File: src/rtl/write_back.sv
// Write-back stage: load lane extraction, register-file write port,
// halt-drain sequencing and retired-instruction counting.
module write_back #(
    parameter int NB_DATA      = 32,
    parameter int NB_REG       = 5,
    parameter int NB_CNT       = 32,
    parameter int DRAIN_CYCLES = 2
) (
    input  logic               clk,
    input  logic               i_rst_n,
    input  logic               i_stall,
    input  logic               i_valid,
    input  logic               i_halt,
    input  logic [NB_DATA-1:0] i_reg_read,
    input  logic [NB_DATA-1:0] i_ALUresult,
    input  logic [NB_REG-1:0]  i_reg2write,
    input  logic               i_mem2reg,
    input  logic               i_regWrite,
    input  logic [1:0]         i_width,
    input  logic               i_sign_flag,
    output logic               o_wb_en,
    output logic [NB_REG-1:0]  o_wb_addr,
    output logic [NB_DATA-1:0] o_wb_data,
    output logic               o_halted,
    output logic               o_align_err,
    output logic [NB_CNT-1:0]  o_retired_cnt
);

    localparam int NB_DRN = (DRAIN_CYCLES > 1) ? $clog2(DRAIN_CYCLES) : 1;
    localparam logic [NB_DRN-1:0] DRAIN_INIT = NB_DRN'(DRAIN_CYCLES - 1);

    localparam logic [1:0] W_BYTE = 2'b00;
    localparam logic [1:0] W_HALF = 2'b01;
    localparam logic [1:0] W_WORD = 2'b10;

    typedef enum logic [1:0] {
        ST_RUN,
        ST_DRAIN,
        ST_HALTED
    } state_t;

    state_t              state_q, state_d;
    logic [NB_DRN-1:0]   drain_q, drain_d;

    logic                wb_en_q;
    logic [NB_REG-1:0]   wb_addr_q;
    logic [NB_DATA-1:0]  wb_data_q;
    logic                halted_q;
    logic                align_q;
    logic [NB_CNT-1:0]   cnt_q;

    logic                run;
    logic                fire;
    logic                commit;
    logic                misalign;
    logic [7:0]          byte_lane;
    logic [15:0]         half_lane;
    logic [NB_DATA-1:0]  load_ext;
    logic [NB_DATA-1:0]  wdata;

    // Little-endian lane pick from the raw memory word
    always_comb begin
        byte_lane = 8'h00;
        unique case (i_ALUresult[1:0])
            2'd0: byte_lane = i_reg_read[7:0];
            2'd1: byte_lane = i_reg_read[15:8];
            2'd2: byte_lane = i_reg_read[23:16];
            2'd3: byte_lane = i_reg_read[31:24];
        endcase
        half_lane = i_ALUresult[1] ? i_reg_read[31:16] : i_reg_read[15:0];
    end

    always_comb begin
        load_ext = '0;
        unique case (i_width)
            W_BYTE:
                load_ext = {{(NB_DATA-8){i_sign_flag & byte_lane[7]}},
                            byte_lane};
            W_HALF:
                load_ext = {{(NB_DATA-16){i_sign_flag & half_lane[15]}},
                            half_lane};
            W_WORD:
                load_ext = i_reg_read;
            default:
                load_ext = '0;
        endcase
    end

    assign wdata = i_mem2reg ? i_ALUresult : load_ext;

    assign run    = (state_q == ST_RUN);
    assign fire   = run & i_valid & ~i_stall;
    assign commit = fire & i_regWrite & ~i_halt & (i_reg2write != '0);

    always_comb begin
        misalign = 1'b0;
        if (fire && !i_mem2reg) begin
            unique case (i_width)
                W_HALF:  misalign = i_ALUresult[0];
                W_WORD:  misalign = (i_ALUresult[1:0] != 2'b00);
                default: misalign = 1'b0;
            endcase
        end
    end

    always_comb begin
        state_d = state_q;
        drain_d = drain_q;
        unique case (state_q)
            ST_RUN: begin
                if (fire && i_halt) begin
                    state_d = ST_DRAIN;
                    drain_d = DRAIN_INIT;
                end
            end
            ST_DRAIN: begin
                if (drain_q == '0) begin
                    state_d = ST_HALTED;
                end else begin
                    drain_d = drain_q - 1'b1;
                end
            end
            ST_HALTED: begin
                state_d = ST_HALTED;
            end
            default: begin
                state_d = ST_RUN;
                drain_d = '0;
            end
        endcase
    end

    always_ff @(posedge clk or negedge i_rst_n) begin
        if (!i_rst_n) begin
            state_q <= ST_RUN;
            drain_q <= '0;
        end else begin
            state_q <= state_d;
            drain_q <= drain_d;
        end
    end

    // Address/data hold between commits so a stall cannot re-write
    always_ff @(posedge clk or negedge i_rst_n) begin
        if (!i_rst_n) begin
            wb_en_q   <= 1'b0;
            wb_addr_q <= '0;
            wb_data_q <= '0;
        end else begin
            wb_en_q <= commit;
            if (commit) begin
                wb_addr_q <= i_reg2write;
                wb_data_q <= wdata;
            end
        end
    end

    always_ff @(posedge clk or negedge i_rst_n) begin
        if (!i_rst_n) begin
            halted_q <= 1'b0;
            align_q  <= 1'b0;
            cnt_q    <= '0;
        end else begin
            halted_q <= (state_d == ST_HALTED);
            align_q  <= align_q | misalign;
            cnt_q    <= cnt_q + NB_CNT'(fire);
        end
    end

    assign o_wb_en       = wb_en_q;
    assign o_wb_addr     = wb_addr_q;
    assign o_wb_data     = wb_data_q;
    assign o_halted      = halted_q;
    assign o_align_err   = align_q;
    assign o_retired_cnt = cnt_q;

endmodule

File: config.mk
export PLATFORM = asap7
export DESIGN_NAME = write_back
export DESIGN_NICKNAME = d
export VERILOG_FILES = /design/src/rtl/write_back.sv
export SDC_FILE = /design/constraint.sdc
export NUM_CORES = 1
export LEC_CHECK = 0
export BUFFER_PORTS_ARGS = -buffer_cell BUFx2_ASAP7_75t_R
export CAP_MARGIN = 20
export CORE_AREA = 1.5 1.5 16.9 12.5
export CORNER = TC
export CTS_CLUSTER_SIZE = 8
export DETAILED_ROUTE_END_ITERATION = 8
export DIE_AREA = 0 0 18.4 14
export HOLD_SLACK_MARGIN = 12.0
export PLACE_DENSITY = 0.66
export SYNTH_ARGS = -nofsm -noshare
export SYNTH_HDL_FRONTEND = slang
export SYNTH_SLANG_ARGS = --single-unit
File: constraint.sdc
# times in ps, capacitances in fF
create_clock -name clk -period 438 [get_ports clk]
set_input_delay 87.6 -clock clk [delete_from_list [all_inputs] [get_ports clk]]
set_output_delay 87.6 -clock clk [all_outputs]
set_load 3 [all_outputs]
======== Yosys cells after proc, flatten, opt, wreduce, memory -nomap -nowiden ========
Index checks and enable logic that the tools add are counted.
storage, ports and cells
  RAM bits ................................ 0
  logic and storage cells ................. 51
  output and inout port bits .............. 72
  flip-flop bits (word level) ............. 75
  ROM bits ................................ 0
  bits of input ports ..................... 79
  memories kept ........................... 0
  latch bits .............................. 0
operators by class
  div/mod/pow operators ................... 0
  $add $sub $neg .......................... 2
  multiply operators ...................... 0
  shifts and indexed selects .............. 0
  multiplexer cells ....................... 12
  reductions and logical operators ........ 9
  bitwise operators ....................... 11
  magnitude comparators ................... 0
  equality and inequality tests ........... 9
operator list
  cell                                                   count
  case mux 32 bit (3 select lines)                       1
  adder 32 x 1 -> 32 bit                                 1
  two-way mux 32 bit                                     1
  case mux 8 bit (4 select lines)                        1
  two-way mux 16 bit                                     1
  equality test 2 bit, second input constant             5
  bitwise AND 1 bit                                      7
  equality test 2 x 1 -> 1 bit, second input constant    3
  logical NOT 2 bit                                      3
  case mux 2 bit (3 select lines)                        1
  nonzero test 5 bit                                     1
  two-way mux 2 bit                                      2
  two-way mux 1 bit                                      3
  NOT 1 bit                                              3
  case mux 1 bit (3 select lines)                        1
  logical AND 1 bit                                      2
  inequality test 2 x 1 -> 1 bit, second input constant  1
  case mux 1 bit (2 select lines)                        1
  AND reduction 2 bit                                    1
  nonzero test 2 bit                                     1
  logical NOT 1 bit                                      1
  OR 1 bit                                               1
  subtractor 1 bit, second input constant                1

======== Longest topological paths before layout ========
Gate-level depths: netlist of run 1.
  depth after elaboration ................. 7
  depth in mapped cells ................... 7
  gate-level depth less buffers ........... 6

======== Least setup slack after synthesis of run 1 ========
No wires, ideal clock.
  kind .................................... reg2reg
  from .................................... register cnt_q[5], in the netlist o_retired_cnt[5]
  to ...................................... register cnt_q[31], in the netlist o_retired_cnt[31]
  period minus slack after synthesis ...... 329.5 ps
  arrival time ............................ 301.7 ps
  path slack .............................. 108.5 ps
  path buffers ............................ 1
  stages on the path, launching flop included .. 7
  data required time ...................... 410.2 ps
  setup time .............................. 27.8 ps
  cell sequence ........................... DFFASRHQNx1 OR4x1 OR4x1 OR5x1 BUFx3 OR5x1 XNOR2x1
between the ends
  word-level cells in the longest chain between the ends .. 1
ends and longest elaborated chain
  what                    RTL line  source
  start, declared         50        logic [NB_CNT-1:0] cnt_q;
  start signal, assigned  166       cnt_q <= cnt_q + NB_CNT'(fire);
  adder 32 x 1 -> 32 bit  166
No other way between the ends.
A chain may end at the register's enable or synchronous reset.

======== Final worst setup path of run 1 ========
Ends and elaborated chain as after synthesis.

==> flow_summary.ini, run 1 <==
[grt]
grt_pass1_wl_um = 2660
gr-total-overflow = 0
grt_start_max_net_pins = 39
track_usage = 0.0806
grt_pass1_vias = 5068

[route]
antenna_violating_nets_post_route = 0
drtIter0Drc = 122
drtPass1Iterations = 6
wl_per_cell_um = 2.23
routed_wirelength_um = 1740
drc = 0
viasPerCell = 7.18
via_count = 5601

[yosys]
ys_seq_area_frac = 0.433
ys_seq_elements = 74
ys_types = 26
yosys_warnings = 1
synthCells = 478
syn_area_um2 = 64.7
avgSynthCellArea_um2 = 0.135

[pwr]
leakagePower_nw = 55.1
finalPower_mw = 0.803
power-per-cell-area_nw_per_um2 = 9800
ir_drop_mv = 3.43

[layout]
nNetsFinal = 775
mostFrequentLayoutCells = BUFx2 (150), INVx1 (83), DFFASRHQNx1 (74), TIEHIx1 (74), AO21x1 (54)
nFillCells = 906
fin_util = 0.494
layout_commonest_cell = BUFx2
area_delta_synth_final_pct = 26.5
drive_above_1_share = 0.404
n_antenna_cell = 0

[sta]
fin_ws_ps = 90.7
finalCriticalPeriod_ps = 347
tightest_slew_ps = 178
clock_skew_ps = 4.17
rsz0062_at_grt = false
relSlewSlack = 0.444
fin_tns_setup_ps = 0
setup_viol = 0
finalHoldViolCount = 0
holdWs_ps = 44.3
maxSlewViolCount = 0
max_freq_ghz = 2.88
fin_crit_sh = 0.793

[clock_network]
ctsHoldBuffers = 0
htree_levels = 3
cts_root_buffer = BUFx4
numCtsBuffers = 9
clock_sinks = 74
cts.reportedPaths.clkPinSlew_ps = 24
cts_tree = built
cts_resized = 0
clk_latency_ps = 65
ctsLongestPathBuffers = 2
cts_setup_buffers = 0

[status]
outcome = finished, final reports clean

[critical_path]
path_max_fanout = 7
crit_type = flip-flop to flip-flop
cp.arrival_ps = 395
crit_family = simple AND/OR/NAND/NOR gates
worstPathCellList = OR4x1, OR4x1, OR5x1, OR5x1, XNOR2x1
crit_path_end_kind = flip-flop
crit_required_ps = 485
cpMaxStageDelayCell = DFFASRHQNx1
max_stage_delay_ps = 76
cp-start-kind = flip-flop
cp_num_buf_inv = 0

[die]
die_w_um = 18.4
die_h_um = 14
row_count = 40
floorplan.initialDensity = 0.391
die_area_um2 = 258
core_region_area_um2 = 166
ios = 151

[placed_design]
port_buffers = 150
place_ws_ps = 73.0
gp_congestion = 0.558
place_hpwl_um = 1370

[worst_hold_path]
hp-class = primary input to flip-flop

[run]
cap_violations = 0
## flip-flops by register name (all words and copies together), names as in the netlist
name,count
drain_q,1
o_align_err,1
o_halted,1
o_retired_cnt,32
o_wb_addr,5
o_wb_data,32
o_wb_en,1
state_q,1
## Yosys cell counts
master	number	area share
BUFx2	28	0.032
OR5x1	9	0.016
OAI21x1	7	0.013
AND3x1	19	0.026
AO32x1	1	0.0018
XNOR2x1	2	0.0054
NOR2x1	5	0.0068
AOI21x1	1	0.0018
OA211x2	26	0.047
AO22x1	19	0.039
TIEHIx1	1	0.00068
OR2x2	4	0.0054
INVx1	83	0.056
OA21x2	18	0.028
NAND2x1	1	0.0014
AND5x1	1	0.0018
AO211x2	1	0.0036
OR4x1	6	0.0095
AND2x2	34	0.046
AO221x1	16	0.036
XNOR2x2	21	0.052
DFFASRHQNx1	74	0.43
AO31x2	1	0.0036
BUFx3	1	0.0014
OR3x1	45	0.061
AO21x1	54	0.073
## final timing paths
path | startpoint | endpoint | slack [ps] | depth (start not counted)
hold reg to reg | o_retired_cnt[10] | o_retired_cnt[10] | 65 | 1
min in group asynchronous | i_rst_n | o_wb_data[5] | 49 | 1
setup / recovery | o_retired_cnt[5] | o_retired_cnt[31] | 91 | 5
max in group asynchronous | i_rst_n | o_wb_data[28] | 274 | 2
hold / removal | i_halt | state_q[0] | 44 | 2
setup reg to reg | o_retired_cnt[5] | o_retired_cnt[31] | 91 | 5
## report_power, final
group	switching [mW]	internal, mW
clock	0.0730	0.0579
combinational	0.190	0.172
sequential	0.0320	0.278
## worst register-to-register path, stage delays in order (launching register included)
cell         delay, ps
DFFASRHQNx1         76
OR4x1               57
OR4x1               51
OR5x1               72
OR5x1               60
XNOR2x1             15
## routing by layer
metal / wire, µm / part of all wire / global-route usage
M2: 677 / 0.39 / 0.192
M6: 0 / 0 / 0
M3: 748 / 0.43 / 0.143
M7: 0 / 0 / 0
M5: 128 / 0.074 / 0.0378
M4: 186 / 0.11 / 0.0266
## cells by family (layout without fill, tap and decap cells)
logic type | after synthesis | count (layout) | share of synthesized area
xor gates and xnor gates | 23 | 23 | 0.0574
buffers and inverters | 112 | 261 | 0.0890
DFF | 74 | 74 | 0.433
other | 1 | 74 | 0.000676
and+or+nand+nor | 124 | 124 | 0.173
AOI/OAI and AO/OA | 144 | 144 | 0.246
## stage by stage
stage,instances,instance area (µm²)
after global routing,780,81.9
final,780,81.9
after detailed placement,765,80.3
after global placement,765,80.3
after floorplan,551,67.9
after CTS,780,81.9
## final cells by class
type | instances | area [µm²] | share of cell area
Sequential cell | 74 | 28.1 | 0.343
Clock buffer | 11 | 1.30 | 0.0159
Inverter | 83 | 3.63 | 0.0443
Tap cell | 80 | 2.33 | 0.0285
Timing Repair Buffer | 163 | 12.1 | 0.148
Clock inverter | 4 | 0.306 | 0.00374
Multi-Input combinational cell | 291 | 30.9 | 0.377
Tie cell | 74 | 3.24 | 0.0395
Note: power is estimated with default switching activity, not from simulation.
==> run 2, diff against run 1 <==
==> config.mk (replaced) <==
export PLATFORM = asap7
export DESIGN_NAME = write_back
export DESIGN_NICKNAME = d
export VERILOG_FILES = /design/src/rtl/write_back.sv
export SDC_FILE = /design/constraint.sdc
export NUM_CORES = 1
export LEC_CHECK = 0
export ABC_AREA = 1
export BUFFER_PORTS_ARGS = -buffer_cell BUFx2_ASAP7_75t_R
export CAP_MARGIN = 20
export CORE_AREA = 1.5 1.5 18.6 13.7
export CORNER = TC
export CTS_CLUSTER_SIZE = 8
export DETAILED_ROUTE_END_ITERATION = 8
export DIE_AREA = 0 0 20.1 15.2
export HOLD_SLACK_MARGIN = 12.0
export PLACE_DENSITY = 0.65
export SYNTH_ARGS = -nofsm -noshare
export SYNTH_HDL_FRONTEND = slang
export SYNTH_SLANG_ARGS = --single-unit
==> constraint.sdc (replaced) <==
# times in ps, capacitances in fF
create_clock -name clk -period 350 [get_ports clk]
set_input_delay 70 -clock clk [delete_from_list [all_inputs] [get_ports clk]]
set_output_delay 70 -clock clk [all_outputs]
set_load 3 [all_outputs]
==> run 2 against run 1 <==
  * Power increased by 30%
  * Synthesized cell count is 32% higher
  * First-iteration DRC count fell by 39%
  * Sequential share of layout area decreased by 5.6 points
  * Worst setup slack got worse by 43 ps
  * Critical endpoint is now o_retired_cnt[28]
  * Largest cell class unchanged
==> flow_summary.ini, run 2 <==
[sta]
fin_crit_sh = 0.863
setup_viol = 0
clock_skew_ps = 3.65
relSlewSlack = 0.505
fin_tns_setup_ps = 0
finalHoldViolCount = 0
rsz0062_at_grt = false
finalCriticalPeriod_ps = 302
max_freq_ghz = 3.31
maxSlewViolCount = 0
tightest_slew_ps = 158

[worst_hold_path]
hp-class = primary input to flip-flop
min_to = o_wb_data[20]
min_from = i_ALUresult[20]
min_path_cells = 3

[clock_network]
numCtsBuffers = 9
ctsHoldBuffers = 0
clk_latency_ps = 64
clock_sinks = 74
cts_setup_buffers = 0
cts_resized = 0
cts.reportedPaths.clkPinSlew_ps = 24
cts_tree = built
cts_root_buffer = BUFx4
ctsLongestPathBuffers = 2
htree_levels = 3

[route]
viasPerCell = 6.71
via_count = 6344
wl_per_cell_um = 2.24
drc = 0
routed_wirelength_um = 2120
drtIter0Drc = 74
drtPass1Iterations = 4
antenna_violating_nets_post_route = 0

[critical_path]
cpMaxStageDelayCell = DFFASRHQNx1
r2r_cells = 5
max_stage_delay_ps = 81
r2r-start = o_halted
path_max_fanout = 7
cp-start-kind = flip-flop
worstPathCellList = NAND2x2, NOR3x1, NAND3x1, NOR3x1, XOR2x2
reg2reg_slack_ps = 48
crit_top_cell = NOR3x1
crit_type = flip-flop to flip-flop
reg2reg_to = o_retired_cnt[28]
cp.arrival_ps = 349
crit_path_end_kind = flip-flop
cp-startpoint = o_halted
crit_required_ps = 397

[yosys]
synth-xor-area-share = 0.0619
synth_fa_ha_area_frac = 0
avgSynthCellArea_um2 = 0.128
yosysMostFrequentCell = INVx1
synth-simple-area-share = 0.257
ys_seq_area_frac = 0.350
ys_types = 30
ys.flop_type = DFFASRHQNx1
synthArstFlopShare = 1.00
synthCells = 629
synth.largest_area_cell = DFFASRHQNx1
synth_comb_area_leader = simple AND/OR/NAND/NOR gates
synth_compound_area_frac = 0.241
yosys-top-cells-count = INVx1 (108), NAND2x1 (80), DFFASRHQNx1 (74), NOR2x1 (74), OAI21x1 (54)
ys_top_cells_by_area = DFFASRHQNx1 (35%), NAND2x1 (8.7%), NOR2x1 (8.1%)
synth_top_area_share = 0.350
syn_area_um2 = 80.3
ys_seq_elements = 74
yosys_warnings = 1

[grt]
grt_pass1_vias = 5715
grt_pass1_wl_um = 3180
use_m3 = 0.134
use_m4 = 0.0283
m2_usage = 0.218
track_usage = 0.0836
busiest_layer = M2
gr-total-overflow = 0
grt_start_max_net_pins = 49

[die]
row_count = 44
die_h_um = 15.2
die_area_um2 = 306
core_region_area_um2 = 203
ios = 151
floorplan.initialDensity = 0.396
die_w_um = 20.1

[layout]
fin_util = 0.483
nNetsFinal = 932
stdcell_count = 945
area_delta_synth_final_pct = 22.0
mostFrequentLayoutCells = BUFx2 (152), INVx1 (107), NAND2x1 (80)
n_antenna_cell = 0
final_area_um2 = 97.9
drive_above_1_share = 0.291
layout_commonest_cell = BUFx2

[pwr]
power-per-cell-area_nw_per_um2 = 10700
leakagePower_nw = 67.0
ir_drop_mv = 2.75
finalPower_mw = 1.05

[placed_design]
place_hpwl_um = 1690
port_buffers = 150
dp.cells = 930
place_area_um2 = 96.2
gp_congestion = 0.582

[run]
cap_violations = 0

[status]
outcome = finished, final reports clean
## run 2: cell types whose count changed in the layout (fill, tap and decap cells not counted), sizes merged, moves of 14 or more
cell,delta
OR3,-42
NAND2,+82
AOI21,+36
AND2,-19
AO221,-16
OA211,-26
INV,+25
AO22,-14
NOR2,+71
XOR2,+31
XNOR2,-23
OAI21,+47
## run 2: routing by layer
layer	wire [µm]	share of wire
M6	0	0
M3	827	0.39
M7	0	0
M5	132	0.062
M2	938	0.44
M4	217	0.10
## run 2: kinds of logic (layout without fill, tap and decap cells)
group | after synthesis | after routing
and+or+nand+nor | 214 | 214
buffers and inverters | 138 | 293
DFF | 74 | 74
other | 1 | 74
AOI/OAI and AO/OA | 171 | 171
xor gates and xnor gates | 31 | 31
## run 2: where the power goes
part	switching (mW)	internal, mW	total (mW)
Sequential	0.0435	0.327	0.371
Clock	0.0876	0.0862	0.174
Combinational	0.306	0.196	0.502
## run 2: worst max-delay path, delay by kind of cell (launching register included)
kind	cells	cell delay, ps
simple gates	4	162
flops	1	81
xor+xnor	1	38
## run 2: area by class of cell
cell class	instances	area, µm²
Inverter	111	4.93
Clock buffer	14	1.65
Tap cell	88	2.57
Sequential cell	74	28.1
Tie cell	74	3.24
Clock inverter	1	0.0729
Multi-Input combinational cell	416	44.9
Timing Repair Buffer	167	12.5
Fill cell	1140	105
## run 2: how the worst max path moves through the flow
stage	endpoint	cells after the start
6_report	o_retired_cnt[28]	5
3_5_place_dp	o_wb_data[22]	7
2_1_floorplan	o_wb_data[22]	8
4_1_cts	o_retired_cnt[28]	5
5_1_grt	o_retired_cnt[28]	5
3_3_place_gp	o_wb_data[22]	9
## run 2: stage by stage
| stage | hold slack, ps | worst slack (ps) |
|---|---|---|
| after global placement | 68.6 | 43.6 |
| after floorplan | 48.8 | 83.0 |
| after global routing | 20.7 | 38.8 |
| final | 26.0 | 48.1 |
| after CTS | 23.5 | 52.0 |
| after detailed placement | 69.3 | 41.0 |
==> run 3, diff against run 2 <==
--- a/config.mk
+++ b/config.mk
@@ -8,13 +8,13 @@
 export ABC_AREA = 1
 export BUFFER_PORTS_ARGS = -buffer_cell BUFx2_ASAP7_75t_R
 export CAP_MARGIN = 20
-export CORE_AREA = 1.5 1.5 18.6 13.7
+export CORE_AREA = 1 1 18.1 13.2
 export CORNER = TC
 export CTS_CLUSTER_SIZE = 8
 export DETAILED_ROUTE_END_ITERATION = 8
-export DIE_AREA = 0 0 20.1 15.2
+export DIE_AREA = 0 0 19.1 14.2
 export HOLD_SLACK_MARGIN = 12.0
-export PLACE_DENSITY = 0.65
+export PLACE_DENSITY = 0.72
 export SYNTH_ARGS = -nofsm -noshare
 export SYNTH_HDL_FRONTEND = slang
 export SYNTH_SLANG_ARGS = --single-unit
==> run 3 against run 2 <==
  * Worst setup slack improved by 1.3 ps
  * Worst hold slack got worse by 9.9 ps
  * Clock power decreased by 11%
  * Critical endpoint unchanged
  * Largest cell class unchanged
  * Highest routed layer unchanged
==> flow_summary.ini, run 3 (synthesis gave the netlist of run 2 again) <==
[die]
die_h_um = 14.2
row_count = 44
die_area_um2 = 271
floorplan.initialDensity = 0.396
die_w_um = 19.1
core_region_area_um2 = 203
ios = 151

[layout]
mostFrequentLayoutCells = BUFx2 (150), INVx1 (107), NAND2x1 (80)
seqCellArea_um2 = 28.1
multi_input_area_um2 = 44.9
area_delta_synth_final_pct = 21.5
nNetsFinal = 929
stdcell_count = 942
layout_commonest_cell = BUFx2
final_area_um2 = 97.5
n_antenna_cell = 0
nFillCells = 1099
drive_above_1_share = 0.288

[pwr]
finalPower_mw = 1.02
power-per-cell-area_nw_per_um2 = 10500
leakagePower_nw = 66.2
ir_drop_mv = 2.30

[worst_hold_path]
hp-class = primary input to async pin

[grt]
grt_start_max_net_pins = 54
grt_pass1_vias = 5758
track_usage = 0.0885
grt_pass1_wl_um = 2980
gr-total-overflow = 0

[sta]
clock_skew_ps = 4.45
relSlewSlack = 0.617
finalHoldViolCount = 0
finalCriticalPeriod_ps = 301
fin_crit_sh = 0.859
maxSlewViolCount = 0
tightest_slew_ps = 123
fin_tns_setup_ps = 0
setup_viol = 0
max_freq_ghz = 3.33
rsz0062_at_grt = false

[critical_path]
crit_path_end_kind = flip-flop
r2r-start = o_halted
r2r_cells = 5
cp.arrival_ps = 353
cp-start-kind = flip-flop
path_max_fanout = 7
crit_required_ps = 402
cp-startpoint = o_halted
reg2reg_slack_ps = 49
crit_type = flip-flop to flip-flop
cp-endpoint = o_retired_cnt[28]
reg2reg_to = o_retired_cnt[28]

[route]
wl_per_cell_um = 2.05
viasPerCell = 6.63
via_count = 6250
drtPass1Iterations = 4
drtIter0Drc = 140
antenna_violating_nets_post_route = 0
routed_wirelength_um = 1930
drc = 0

[clock_network]
cts_root_buffer = BUFx4
ctsHoldBuffers = 0
cts_setup_buffers = 0
clock_sinks = 74
numCtsBuffers = 9
htree_levels = 3
cts_resized = 0
cts_tree = built
clk_latency_ps = 65
ctsLongestPathBuffers = 2
cts.reportedPaths.clkPinSlew_ps = 26

[run]
cap_violations = 0

[status]
outcome = finished, final reports clean

[placed_design]
port_buffers = 150
place_hpwl_um = 1570
place_area_um2 = 96.1
gp_congestion = 0.581
dp.cells = 927
==> run 3: cell count changes in the layout (fill, tap and decap cells not counted) <==
cell and delta:
BUFx3 -4, BUFx10 -1, INVx6 +1, INVx3 +1, BUFx2 -2, INVx4 +3
BUFx8 -1
==> run 3: metrics by stage <==
step	utilization	setup WS, ps	hold WS [ps]
after floorplan	-	83.0	48.8
after CTS	0.481	49.9	14.4
after detailed placement	0.474	36.3	68.3
after global placement	0.474	42.4	67.9
final	0.481	49.4	16.1
after global routing	0.481	40.8	13.1
==> run 3: worst min path at each step <==
| stage | startpoint | to | slack [ps] | cells after the start |
|---|---|---|---|---|
| after floorplan | i_rst_n | drain_q | 49 | 0 |
| after global placement | o_align_err | o_align_err | 68 | 2 |
| after detailed placement | o_align_err | o_align_err | 68 | 2 |
| after CTS | i_rst_n | o_wb_data[0] | 14 | 1 |
| after global routing | i_rst_n | o_wb_data[24] | 13 | 1 |
| final | i_rst_n | o_wb_data[24] | 16 | 1 |
==> run 3: critical path: stages, from the launching register on <==
cell and delay [ps]:
DFFASRHQNx1 82, NAND2x2 29, NOR3x1 38, NAND3x1 61
NOR3x1 32, XOR2x2 39
==> run 3: final cells by class <==
class | count | area share
Multi-Input combinational cell | 416 | 0.461
Tap cell | 88 | 0.0263
Tie cell | 74 | 0.0332
Timing Repair Buffer | 164 | 0.127
Inverter | 111 | 0.0505
Clock inverter | 6 | 0.00538
Clock buffer | 9 | 0.00942
Sequential cell | 74 | 0.288
==> run 3: per-layer routing <==
layer	vias to the layer above	wire (µm)	part of all wire	track usage
M1	2367	-	-	-
M2	3351	823	0.43	0.227
M3	433	764	0.40	0.144
M4	99	246	0.13	0.0381
M5	0	96	0.050	0.0263
M6	0	0	0	0
M7	-	0	0	0
==> run 3: where the power goes <==
part	internal (mW)	switching [mW]
Sequential	0.327	0.0432
Combinational	0.196	0.300
Clock	0.0548	0.0993
